**src/rtl/onehot_decoder_seq_if.sv**
```systemverilog
// Handshake and output bundle for onehot_decoder_seq: code/valid in, ready/y/busy/done out.
interface onehot_decoder_seq_if;
  logic [1:0] code;
  logic       valid;
  logic       ready;
  logic [3:0] y;
  logic       busy;
  logic       done;

  modport master (
    output code,
    output valid,
    input  ready,
    input  y,
    input  busy,
    input  done
  );

  modport slave (
    input  code,
    input  valid,
    output ready,
    output y,
    output busy,
    output done
  );
endinterface

```
**src/rtl/onehot_decoder_seq.sv**
```systemverilog
// Registered 2-to-4 one-hot decoder that holds each accepted pattern for HOLD cycles.
// Optional macro ONEHOT_DEC_STICKY_EN keeps the last pattern on y after the hold ends.
module onehot_decoder_seq #(
  parameter int unsigned HOLD = 10
) (
  input logic                 clk,
  input logic                 rst,
  onehot_decoder_seq_if.slave bus
);

  typedef enum logic [0:0] {
    StIdle,
    StDrive
  } state_e;

  localparam logic [7:0] LastCnt = 8'(HOLD - 1);

  state_e     state_q, state_d;
  logic [7:0] cnt_q, cnt_d;
  logic [3:0] y_q, y_d;
  logic       busy_q, busy_d;
  logic       done_q, done_d;

  always_ff @(posedge clk) begin
    if (rst) begin
      state_q <= StIdle;
      cnt_q   <= 8'd0;
      y_q     <= 4'b0000;
      busy_q  <= 1'b0;
      done_q  <= 1'b0;
    end else begin
      state_q <= state_d;
      cnt_q   <= cnt_d;
      y_q     <= y_d;
      busy_q  <= busy_d;
      done_q  <= done_d;
    end
  end

  always_comb begin
    state_d = state_q;
    cnt_d   = cnt_q;
    y_d     = y_q;
    busy_d  = busy_q;
    done_d  = 1'b0;
    unique case (state_q)
      StIdle: begin
        if (bus.valid) begin
          state_d = StDrive;
          y_d     = 4'b0001 << bus.code;
          cnt_d   = 8'd0;
          busy_d  = 1'b1;
        end
      end
      StDrive: begin
        // valid/code are deliberately not looked at here: no queuing while holding
        if (cnt_q == LastCnt) begin
          state_d = StIdle;
          cnt_d   = 8'd0;
          busy_d  = 1'b0;
          done_d  = 1'b1;
`ifdef ONEHOT_DEC_STICKY_EN
          y_d     = y_q;
`else
          y_d     = 4'b0000;
`endif
        end else begin
          cnt_d = cnt_q + 8'd1;
        end
      end
      default: state_d = StIdle;
    endcase
  end

  assign bus.ready = (state_q == StIdle);
  assign bus.y     = y_q;
  assign bus.busy  = busy_q;
  assign bus.done  = done_q;

  a_y_onehot0: assert property (@(posedge clk) disable iff (rst) $onehot0(y_q));
  a_busy_state: assert property (@(posedge clk) disable iff (rst)
                                 busy_q == (state_q == StDrive));
  a_done_idle: assert property (@(posedge clk) disable iff (rst) done_q |-> !busy_q);

endmodule

```
**src/flat_wrapper.sv**
```systemverilog
// flat-port wrapper written by rule: the top's interface ports become plain ports
module onehot_decoder_seq_flat 
#(
  parameter int unsigned HOLD = 10
)
  (clk, rst, bus_code, bus_valid, bus_ready, bus_y, bus_busy, bus_done);
  onehot_decoder_seq_if bus_i ();
  input logic clk;
  input logic rst;
  input wire logic [$bits(bus_i.code)-1:0] bus_code;
  input wire logic [$bits(bus_i.valid)-1:0] bus_valid;
  output wire logic [$bits(bus_i.ready)-1:0] bus_ready;
  output wire logic [$bits(bus_i.y)-1:0] bus_y;
  output wire logic [$bits(bus_i.busy)-1:0] bus_busy;
  output wire logic [$bits(bus_i.done)-1:0] bus_done;
  assign bus_i.code = bus_code;
  assign bus_i.valid = bus_valid;
  assign bus_ready = bus_i.ready;
  assign bus_y = bus_i.y;
  assign bus_busy = bus_i.busy;
  assign bus_done = bus_i.done;
  onehot_decoder_seq #(.HOLD(HOLD)) u_core (.clk(clk), .rst(rst), .bus(bus_i));
endmodule
```
**config.mk**
```make
export PLATFORM = asap7
export DESIGN_NAME = onehot_decoder_seq_flat
export DESIGN_NICKNAME = d
export VERILOG_FILES = /design/src/rtl/onehot_decoder_seq_if.sv /design/src/rtl/onehot_decoder_seq.sv /design/src/flat_wrapper.sv
export SDC_FILE = /design/constraint.sdc
export NUM_CORES = 1
export LEC_CHECK = 0
export BUFFER_PORTS_ARGS = -buffer_cell BUFx2_ASAP7_75t_R
export CORE_ASPECT_RATIO = 0.9
export CORE_MARGIN = 1
export CORE_UTILIZATION = 55
export CORNER = BC
export DETAILED_ROUTE_END_ITERATION = 10
export HOLD_SLACK_MARGIN = 10.0
export PLACE_DENSITY = 0.79
export SLEW_MARGIN = 15
export SYNTH_ARGS = -nofsm -noshare
export SYNTH_HDL_FRONTEND = slang
export SYNTH_SLANG_ARGS = --single-unit
```
**constraint.sdc**
```tcl
# times in ps, capacitances in fF
create_clock -name clk -period 180 [get_ports clk]
set_input_delay 9 -clock clk [delete_from_list [all_inputs] [get_ports clk]]
set_output_delay 9 -clock clk [all_outputs]
set_load 5 [all_outputs]
```
======== Yosys cells after proc, flatten, opt, wreduce, memory -nomap -nowiden ========
Index checks and enable logic that the tools add are counted.
Widths: inputs -> output; s select.
storage, ports and cells
  bits in read-only memories .............. 0
  register bits ........................... 15
  bits in latches ......................... 0
  memory bits (writable) .................. 0
  logic and storage cells ................. 26
  memories kept ........................... 0
  bits of input ports ..................... 5
operators by class
  $lt $le $gt $ge ......................... 0
  bitwise logic cells ..................... 1
  shift operators ......................... 1
  add/sub/neg operators ................... 1
  $mul .................................... 0
  divide/modulo/power cells ............... 0
  reductions and logical operators ........ 2
  mux-type cells .......................... 13
  eq/ne operators ......................... 3
operator list
  operator             number
  $mux 8               2
  $pmux 8 s2           1
  $add 8x1->8 const B  1
  $eq 8x4->1 const B   1
  $mux 4               2
  $pmux 4 s2           1
  $mux 1               5
  $ne 2x2->1 const B   2
  $pmux 1 s2           2
  $shl 1x2->4 const A  1
  $reduce_and 2->1     1
  $reduce_or 2->1      1
  $not 1->1            1

======== Longest topological paths before layout ========
Gate-level depths: netlist (run 1).
  depth after elaboration ................. 3
  mapped depth ............................ 5

======== Worst setup path before layout (run 1) ========
OpenSTA, ideal clock, no wires.
  path type ............................... flip-flop to flip-flop
  start point ............................. register u_core.state_q
  end point ............................... register u_core.cnt_q[5]
  path slack .............................. -14.5 ps
  library setup time ...................... 15.0 ps
  stages on the path, launching flop included .. 6
  period minus slack after synthesis ...... 194.5 ps
  data required time ...................... 165.0 ps
  arrival ................................. 179.5 ps
  cells stage by stage .................... DFFHQNx1 -> BUFx6f -> OR4x1 -> OR3x2 -> XOR2x2 -> AND2x2
between the ends
  longest elaborated chain between the ends .. 2
  elaborated cells between the ends (all ways) .. 3
  classes of those cells .................. eq/ne: 1; mux: 1; bitwise: 1
ends and longest elaborated chain
  element                                   line                      RTL
  start: declaration                        onehot_decoder_seq.sv:18  state_e state_q, state_d;
  start signal: assignment                  onehot_decoder_seq.sv:26  state_q <= StIdle;
  start signal: assignment                  onehot_decoder_seq.sv:32  state_q <= state_d;
  $not 1->1 (no line)                       n/a
  $pmux 8 s2 or $ne 2x2->1 (tied branches)  n/a
  end signal: assignment                    onehot_decoder_seq.sv:33  cnt_q <= cnt_d;
  end: declaration                          onehot_decoder_seq.sv:19  logic [7:0] cnt_q, cnt_d;
Several ways; a longest one is shown, not always the timed one.
A chain may end at the register's enable or synchronous reset.

======== Worst setup path after layout (run 1) ========
  start point ............................. register u_core.cnt_q[1]
  end point ............................... register u_core.cnt_q[5]
between the ends
  longest elaborated chain between the ends .. 3
  elaborated cells between the ends (all ways) .. 4
  classes of those cells .................. add/sub: 1; eq/ne: 1; mux: 2
ends and longest elaborated chain
  element                                    line                                                RTL
  $add 8x1->8 or $eq 8x4->1 (tied branches)  onehot_decoder_seq.sv:68, onehot_decoder_seq.sv:57
  $mux 8 (*)                                 onehot_decoder_seq.sv:57                            if (cnt_q == LastCnt) begin
  $pmux 8 s2 (*)                             onehot_decoder_seq.sv:46                            unique case (state_q)
Every way passes the cells marked *; elsewhere a longest branch is shown, timed or not.

==> results of run 1 <==
-- cell families (layout without fill, tap and decap cells) --
logic type,Yosys count,after routing
xor gates and xnor gates,2,2
buffers and inverters,18,43
and+or+nand+nor,32,32
AOI/OAI and AO/OA,16,16
DFF,15,15
-- Yosys cell counts --
cell and instances:
AND5x1 1, BUFx2 1, OR2x2 1, INVx1 16, XNOR2x2 1, NAND3x1 1, XOR2x2 1, OR3x2 1
NOR2x1 6, AO31x2 1, OR3x1 4, AOI21x1 3, OA211x2 2, AND2x2 5, DFFHQNx1 15, NAND2x1 5
AO21x2 1, OAI21x1 4, OA21x2 1, AO21x1 4, AND4x1 2, BUFx6f 1, AND3x1 2, OR4x1 3
OR5x1 1
-- per-stage QoR --
step | hold slack (ps) | util | setup TNS (ps) | area [µm²]
CTS | 10.4 | 0.716 | 0 | 13.2
floorplan | 14.2 | - | -14.2 | 10.5
finish | 11.0 | 0.716 | 0 | 13.2
detailed placement | 29.6 | 0.664 | 0 | 12.2
global placement | 29.2 | 0.664 | 0 | 12.2
global route | 10.8 | 0.716 | 0 | 13.2
-- where the power goes --
part	internal [mW]	leakage (nW)	switching (mW)	total, mW
Clock	0.0296	0.174	0.0393	0.0690
Sequential	0.129	2.49	0.00216	0.131
Combinational	0.0161	5.08	0.0218	0.0380
Total	0.175	7.74	0.0633	0.238
-- flip-flops by register name, summed over array words and instances (netlist names) --
name	count
u_core.bus.busy	1
u_core.bus.done	1
u_core.bus.y	4
u_core.cnt_q	8
u_core.state_q	1
-- layout make-up --
cell class | instances | area (µm²) | share of cell area
repair buffers | 23 | 1.72 | 0.131
well taps | 30 | 0.875 | 0.0665
inverters | 16 | 0.700 | 0.0532
multi-input cells | 50 | 5.18 | 0.394
flip-flops and latches | 15 | 4.39 | 0.334
clock buffers | 4 | 0.292 | 0.0222
-- layer usage --
| metal | vias to the layer above | wire [µm] | track usage |
|---|---|---|---|
| M6 | 0 | 0 | 0 |
| M2 | 406 | 69 | 0.134 |
| M3 | 37 | 82 | 0.115 |
| M5 | 0 | 8 | 0.0361 |
| M1 | 323 | - | - |
| M7 | - | 0 | 0 |
| M4 | 11 | 14 | 0.0287 |
-- repair_timing --
action | 4_1_cts | 5_1_grt
endpoints found under the hold margin | 10 | 0
hold buffers | 9 | 0
setup buffers | 0 | 0
-- worst max-delay path: cells and delay by family, from the launching register on --
family	cells	cell delay (ps)
flops	1	48
simple gates	3	77
xor+xnor	1	26
-- worst paths after layout --
check                                                     to                    startpoint  slack, ps  cells past startpoint
worst min register to register  u_core.bus.y[2]$_SDFFE_PP0P_  u_core.bus.y[2]$_SDFFE_PP0P_         35                      1
worst min-delay path            u_core.bus.y[2]$_SDFFE_PP0P_                           rst         11                      4
worst max register to register  u_core.cnt_q[5]$_SDFFE_PP0P_  u_core.cnt_q[1]$_SDFFE_PP0P_         22                      4
worst max-delay path            u_core.cnt_q[5]$_SDFFE_PP0P_  u_core.cnt_q[1]$_SDFFE_PP0P_         22                      4
==> flow_summary_export.csv, run 1 <==
group,metric,value,unit
cts,insertion_delay,32,ps
final_layout,final_cell_mix,"BUFx2, INVx1, DFFHQNx1, NOR2x1",
yosys,synth-simple-area-share,0.288,
place,dp.cells,125,
worst_setup_path,criticalPathCategory,"reg2reg",
worst_setup_path,path_max_fanout,5,
cts,cts_tree,"built",
yosys,synth-compound-area-share,0.175,
worst_setup_path,cp_cell_sequence,"OR4x1 -> OR3x2 -> XOR2x2 -> AND2x2",
power,finalPower,238,µW
floorplan,die_width,6.60,µm
power,p_per_area,18100,nW/µm²
global_routing,grt_max_degree,10,
cts,numCtsBuffers,3,
route,ant_nets,0,
final_layout,area_delta_synth_final,25.6,%
route,routed_via_density,5.63,
final_layout,insertedDiodeCount,0,
power,p_leak,7.74,nW
worst_setup_path,critPathSlowestCell,"DFFHQNx1",
sta,skew,1.90,ps
sta,slew_headroom,0.888,
yosys,yosys.area.top_type,"DFFHQNx1",
worst_hold_path,min_path_type,"in2reg",
route,dr_total_vias,777,
sta,slew_viol_final,0,
global_routing,grtUsageTotal,0.0634,
floorplan,ioPinCount,12,
run,drv_cap,0,
yosys,syn-instance-count,83,
global_routing,grt_pass1_wl,310,µm
place,dp_hpwl,128,µm
global_routing,grt-ovfl-total,0,
worst_setup_path,arrival,183,ps
floorplan,dieArea,40.5,µm²
route,first_pass_iters,2,
final_layout,num-fill-cells,97,
floorplan,start_util,0.570,
yosys,yosys-top-cells-area,"DFFHQNx1, INVx1, NOR2x1",
floorplan,core-area,18.4,µm²
place,pre_cts_ws,19.5,ps
sta,period_needed,158,ps
yosys,syn_area,10.5,µm²
route,wirelength,174,µm
yosys,syn_nets,88,
final_layout,final_cells,138,
worst_setup_path,worst_setup_path_end_kind,"flop",
yosys,ys_types,25,
final_layout,fin_nets,114,
route,drt_iter0_drc,16,
sta,hold_viol,0,
floorplan,die_h,6.14,µm
yosys,synth_comb_area_leader,"simple AND/OR/NAND/NOR gates",
route,wire_per_inst,1.26,µm
floorplan,rows,15,
yosys,yosys.area_share.xor_xnor,0.0306,
cts,clkSinkCount,15,
yosys,ys_warn_count,1,
final_layout,layout_commonest_cell,"BUFx2",
sta,worstMarginPinSlew,35.9,ps
final_layout,drive_gt1_frac,0.389,
yosys,synth.ff_latch_count,15,
outcome,outcome,"finished clean",
worst_setup_path,cpPeakStageDelay,48,ps
yosys,syn_avg_cell_area,0.126,µm²
sta,setup_viol,0,
place,place.gp.congestion,0.482,
sta,rsz0062_at_grt,"no",
sta,fmax,6.32,GHz
yosys,synth-adder-area-share,0,
worst_setup_path,cp-start-kind,"flop",
route,drc,0,
cts,clk_pin_slew_worst_paths,19,ps
sta,fin_ws,21.8,ps
global_routing,first_global_vias,751,
sta,post-route-period-util,0.879,
yosys,synth_top_area_frac,0.418,
place,portBuffers,11,
cts,cts_max_level,1,
cts,clk_path_buf_depth,2,
cts,cts_root_buffer,"BUFx2",
yosys,ys_seq_area_frac,0.418,
worst_setup_path,critical_path_required,205,ps
power,vdd_drop_max,6.43,mV
cts,cts_resized,0,
Power figures use the tool's default switching activity.
==> run 2: changes to the inputs <==
Settings changed: CAP_MARGIN from default to 10, CORE_ASPECT_RATIO 0.9 to default, CORE_UTILIZATION 55 to 59, PLACE_DENSITY 0.79 to 0.83, SLEW_MARGIN 15 to 30.
Clock period 180 ps to 200 ps, I/O delays scaled along.
==> flow_summary_export.csv, run 2 (synthesis gave the netlist of run 1 again) <==
group,metric,value,unit
final_layout,drive_gt1_frac,0.368,
power,seq_power_share,0.551,
final_layout,fin_area,13.0,µm²
cts,clk_path_buf_depth,2,
cts,postCtsSetupBuffers,0,
final_layout,largest_register,"u_core.cnt_q",
floorplan,dieArea,38.6,µm²
place,place.gp.congestion,0.479,
final_layout,final_util,0.771,
sta,period_needed,167,ps
route,wire_per_inst,1.26,µm
floorplan,start_util,0.622,
route,first_pass_iters,2,
cts,clk_pin_slew_worst_paths,19,ps
floorplan,die_width,6.21,µm
worst_setup_path,path_max_fanout,5,
power,finalPower,214,µW
route,ant_nets,0,
global_routing,grtUsageTotal,0.0644,
floorplan,rows,15,
final_layout,area_delta_synth_final,24.0,%
worst_setup_path,cp-start-kind,"flop",
place,dp_hpwl,126,µm
cts,cts_resized,0,
power,switching_share,0.267,
route,routed_via_density,5.62,
worst_setup_path,worst_setup_path_end_kind,"flop",
cts,insertion_delay,31,ps
power,p_clk_frac,0.292,
power,vdd_drop_max,4.81,mV
cts,clkSinkCount,15,
floorplan,ioPinCount,12,
route,wirelength,172,µm
sta,post-route-period-util,0.835,
worst_hold_path,min_path_type,"in2reg",
power,comb_power_share,0.157,
final_layout,largest_reg_flops,8,
sta,worstMarginPinSlew,35.1,ps
worst_setup_path,arrival,192,ps
cts,cts_root_buffer,"BUFx2",
power,p_int,157,µW
place,placed_cell_area,12.1,µm²
floorplan,die_h,6.21,µm
power,p_per_area,16500,nW/µm²
final_layout,insertedDiodeCount,0,
global_routing,grt-ovfl-total,0,
route,m2Wirelength,60,µm
final_layout,final_cell_mix,"BUFx2, INVx1, DFFHQNx1, NOR2x1",
global_routing,grt_max_degree,10,
power,netSwitchingPower,57.2,µW
floorplan,core-area,16.8,µm²
run,drv_cap,0,
worst_setup_path,criticalPathCategory,"reg2reg",
sta,hold_viol,0,
route,drc,0,
sta,skew,1.95,ps
sta,slew_headroom,0.890,
cts,cts_max_level,1,
sta,setup_viol,0,
cts,cts_tree,"built",
sta,rsz0062_at_grt,"no",
route,wl_m4,20,µm
sta,fin_ws,32.9,ps
global_routing,grt_pass1_wl,295,µm
route,dr_total_vias,764,
route,drt_iter0_drc,26,
global_routing,first_global_vias,708,
place,pre_cts_ws,29.7,ps
outcome,outcome,"finished clean",
sta,slew_viol_final,0,
worst_setup_path,critical_path_required,225,ps
route,m3_length,82,µm
final_layout,layout_commonest_cell,"BUFx2",
cts,cts_hold_buf,8,
sta,fmax,5.99,GHz
power,p_leak,7.50,nW
cts,numCtsBuffers,3,
final_layout,fin_nets,112,
sta,timing.setup.tns,0,ps
place,portBuffers,11,
==> run 2: cell count changes in the layout (fill, tap and decap cells not counted), sizes merged <==
cell  change
BUF       -2
==> run 2: critical path: stages (launching register included) <==
cell and delay, ps:
DFFHQNx1 48, OR4x1 37, OR3x2 34, XOR2x2 27, AND2x2 14
==> run 2: final timing paths <==
| path | start | to | slack (ps) | depth (start not counted) |
|---|---|---|---|---|
| hold / removal | bus_code[1] | u_core.bus.y[1]$_SDFFE_PP0P_ | 11 | 4 |
| setup / recovery | u_core.cnt_q[1]$_SDFFE_PP0P_ | u_core.cnt_q[5]$_SDFFE_PP0P_ | 33 | 4 |
| setup reg to reg | u_core.cnt_q[1]$_SDFFE_PP0P_ | u_core.cnt_q[5]$_SDFFE_PP0P_ | 33 | 4 |
| hold reg to reg | u_core.bus.y[1]$_SDFFE_PP0P_ | u_core.bus.y[1]$_SDFFE_PP0P_ | 35 | 1 |
==> run 2: metal layers <==
metal,global-route usage,vias up,share of wire
M4,0.0258,11,0.12
M3,0.118,54,0.48
M2,0.135,380,0.35
M6,0,0,0
M7,0,-,0
M5,0.0396,0,0.058
M1,-,319,-
==> run 2: area by class of cell <==
type | count | area (µm²)
Clock buffer | 4 | 0.292
Fill cell | 83 | 3.86
Inverter | 16 | 0.700
Multi-Input combinational cell | 50 | 5.18
Sequential cell | 15 | 4.37
Tap cell | 30 | 0.875
Timing Repair Buffer | 21 | 1.56
==> run 2: power by group through the flow <==
stage	logic (mW)	registers, mW	clock network, mW
2_1_floorplan	0.0220	0.124	0
3_3_place_gp	0.0301	0.122	0
3_5_place_dp	0.0303	0.122	0
4_1_cts	0.0334	0.118	0.0622
5_1_grt	0.0349	0.118	0.0654
6_report	0.0336	0.118	0.0626
==> run 2: through the flow <==
stage / cells / hold WS (ps)
floorplan: 83 / 15.2
global placement: 124 / 30.2
detailed placement: 124 / 30.2
CTS: 136 / 10.8
global route: 136 / 11.6
finish: 136 / 11.0
==> run 3: changes to the inputs <==
Settings changed: ABC_AREA from default to 1, CORE_ASPECT_RATIO from default to 0.9, CORE_UTILIZATION 59 to 56, PLACE_DENSITY 0.83 to 0.79.
Clock period 200 ps to 160 ps, I/O delays scaled along.
==> flow_summary_export.csv, run 3 <==
group,metric,value,unit
sta,skew,2.67,ps
worst_setup_path,worst_setup_path_end_kind,"flop",
sta,worstMarginPinSlew,59.9,ps
worst_setup_path,criticalPathCategory,"reg2reg",
worst_setup_path,r2r_end,"u_core.bus.y[3]$_SDFFE_PP0P_",
place,portBuffers,11,
worst_setup_path,cp-start-kind,"flop",
worst_hold_path,min_path_type,"in2reg",
cts,clkSinkCount,15,
global_routing,grt_pass1_wl,345,µm
power,finalPower,328,µW
final_layout,final_cells,160,
sta,slew_viol_final,0,
route,ant_nets,0,
worst_setup_path,regToRegStartpoint,"u_core.state_q$_SDFF_PP0_",
final_layout,final_util,0.733,
yosys,yosys.area_share.xor_xnor,0.0132,
final_layout,layout_commonest_cell,"BUFx2",
yosys,syn_avg_cell_area,0.124,µm²
final_layout,final_cell_mix,"BUFx2, INVx1, NOR2x1, DFFHQNx1, NAND2x1",
route,drt_iter0_drc,13,
route,wire_per_inst,1.22,µm
cts,clk_path_buf_depth,2,
place,pre_cts_ws,11.0,ps
worst_setup_path,critical_path_required,183,ps
worst_setup_path,r2r.worst_path.cells,5,
sta,timing.setup.tns,0,ps
yosys,ys_types,23,
worst_setup_path,arrival,177,ps
global_routing,first_global_vias,851,
yosys,synth_most_common_cell,"INVx1",
yosys,syn_area,12.1,µm²
sta,post-route-period-util,0.963,
final_layout,drive_gt1_frac,0.367,
route,wirelength,195,µm
cts,clk_pin_slew_worst_paths,21,ps
yosys,synth_top_area_frac,0.361,
sta,rsz0062_at_grt,"no",
final_layout,fin_nets,134,
yosys,synth_commonest_cells,"INVx1, DFFHQNx1, NOR2x1",
sta,period_needed,154,ps
global_routing,grt_max_degree,10,
floorplan,rows,16,
run,drv_cap,0,
route,drc,0,
power,p_leak,9.37,nW
sta,hold_viol,0,
cts,numCtsBuffers,3,
route,first_pass_iters,2,
worst_setup_path,cp-startpoint,"u_core.state_q$_SDFF_PP0_",
floorplan,die_width,6.90,µm
cts,cts_root_buffer,"BUFx2",
final_layout,insertedDiodeCount,0,
route,dr_total_vias,873,
route,routed_via_density,5.46,
final_layout,largest_register,"u_core.cnt_q",
place,dp_hpwl,141,µm
place,dp.cells,143,
global_routing,grtUsageTotal,0.0601,
cts,insertion_delay,32,ps
yosys,synth.ff_latch_count,15,
sta,hold_slack,11.8,ps
floorplan,start_util,0.577,
yosys,syn-instance-count,98,
power,vdd_drop_max,7.83,mV
place,placed_cell_area,13.9,µm²
floorplan,die_h,6.41,µm
worst_hold_path,hp-start,"rst",
cts,cts_max_level,1,
sta,fmax,6.49,GHz
cts,cts_tree,"built",
worst_setup_path,crit_end,"u_core.bus.y[3]$_SDFFE_PP0P_",
outcome,outcome,"finished clean",
place,place.gp.congestion,0.481,
yosys,synth-adder-area-share,0,
yosys,ys.flop_type,"DFFHQNx1",
worst_setup_path,path_max_fanout,7,
yosys,yosys-top-cells-area,"DFFHQNx1, NOR2x1, OAI21x1",
final_layout,area_delta_synth_final,27.0,%
final_layout,num-fill-cells,103,
final_layout,fin_area,15.4,µm²
yosys,yosys.area.top_type,"DFFHQNx1",
power,p_per_area,21300,nW/µm²
global_routing,grt-ovfl-total,0,
floorplan,core-area,21.0,µm²
yosys,synth_comb_area_leader,"simple AND/OR/NAND/NOR gates",
floorplan,ioPinCount,12,
floorplan,dieArea,44.3,µm²
yosys,syn_nets,103,
yosys,ys_seq_area_frac,0.361,
sta,fin_ws,5.86,ps
worst_setup_path,reg2reg_slack,6,ps
yosys,synth-compound-area-share,0.177,
yosys,synth-simple-area-share,0.347,
yosys,ys_warn_count,1,
yosys,synthArstFlopShare,0,
sta,setup_viol,0,
sta,slew_headroom,0.813,
final_layout,largest_reg_flops,8,
## run 3: layer usage
layer / part of all wire / GRT usage / wire length, µm
M5: 0.015 / 0.0232 / 3
M4: 0.062 / 0.0211 / 12
M2: 0.41 / 0.125 / 80
M3: 0.50 / 0.123 / 97
M7: 0 / 0 / 0
M6: 0 / 0 / 0
## run 3: worst max-delay path, stage by stage, from the launching register on
cell and delay, ps:
DFFHQNx1 56, BUFx3 25, AOI21x1 25, BUFx3 20, OAI21x1 7, AOI21x1 10
## run 3: area by class of cell
type	count	area, µm²	area share
clock buffers	4	0.452	0.0294
well taps	32	0.933	0.0607
flip-flops and latches	15	4.39	0.285
repair buffers	28	2.16	0.140
multi-input cells	61	6.50	0.423
inverters	20	0.948	0.0616
## run 3: worst min-delay path by stage
stage	endpoint	slack, ps	depth (start not counted)
2_1_floorplan	u_core.bus.y[0]$_SDFFE_PP0P_	16	2
3_3_place_gp	u_core.bus.y[0]$_SDFFE_PP0P_	31	3
3_5_place_dp	u_core.bus.y[0]$_SDFFE_PP0P_	31	3
4_1_cts	u_core.bus.y[2]$_SDFFE_PP0P_	11	4
5_1_grt	u_core.bus.y[2]$_SDFFE_PP0P_	11	4
6_report	u_core.bus.y[2]$_SDFFE_PP0P_	12	4
## run 3: logic make-up after synthesis
family / Yosys count
and+or+nand+nor: 41
buffers and inverters: 22
AOI/OAI and AO/OA: 19
DFF: 15
xor gates and xnor gates: 1
## run 3: what timing repair did
item,4_1_cts,5_1_grt
hold endpoints to repair,10,0
setup endpoints to repair,0,2
setup buffers,0,4
hold buffers,9,0
gates resized for setup,0,1
## run 3: power breakdown
| group | leakage (nW) | switching [mW] | total (mW) | internal (mW) |
|---|---|---|---|---|
| combinational | 6.51 | 0.0347 | 0.0609 | 0.0262 |
| sequential | 2.50 | 0.00525 | 0.151 | 0.146 |
| clock | 0.359 | 0.0487 | 0.116 | 0.0674 |
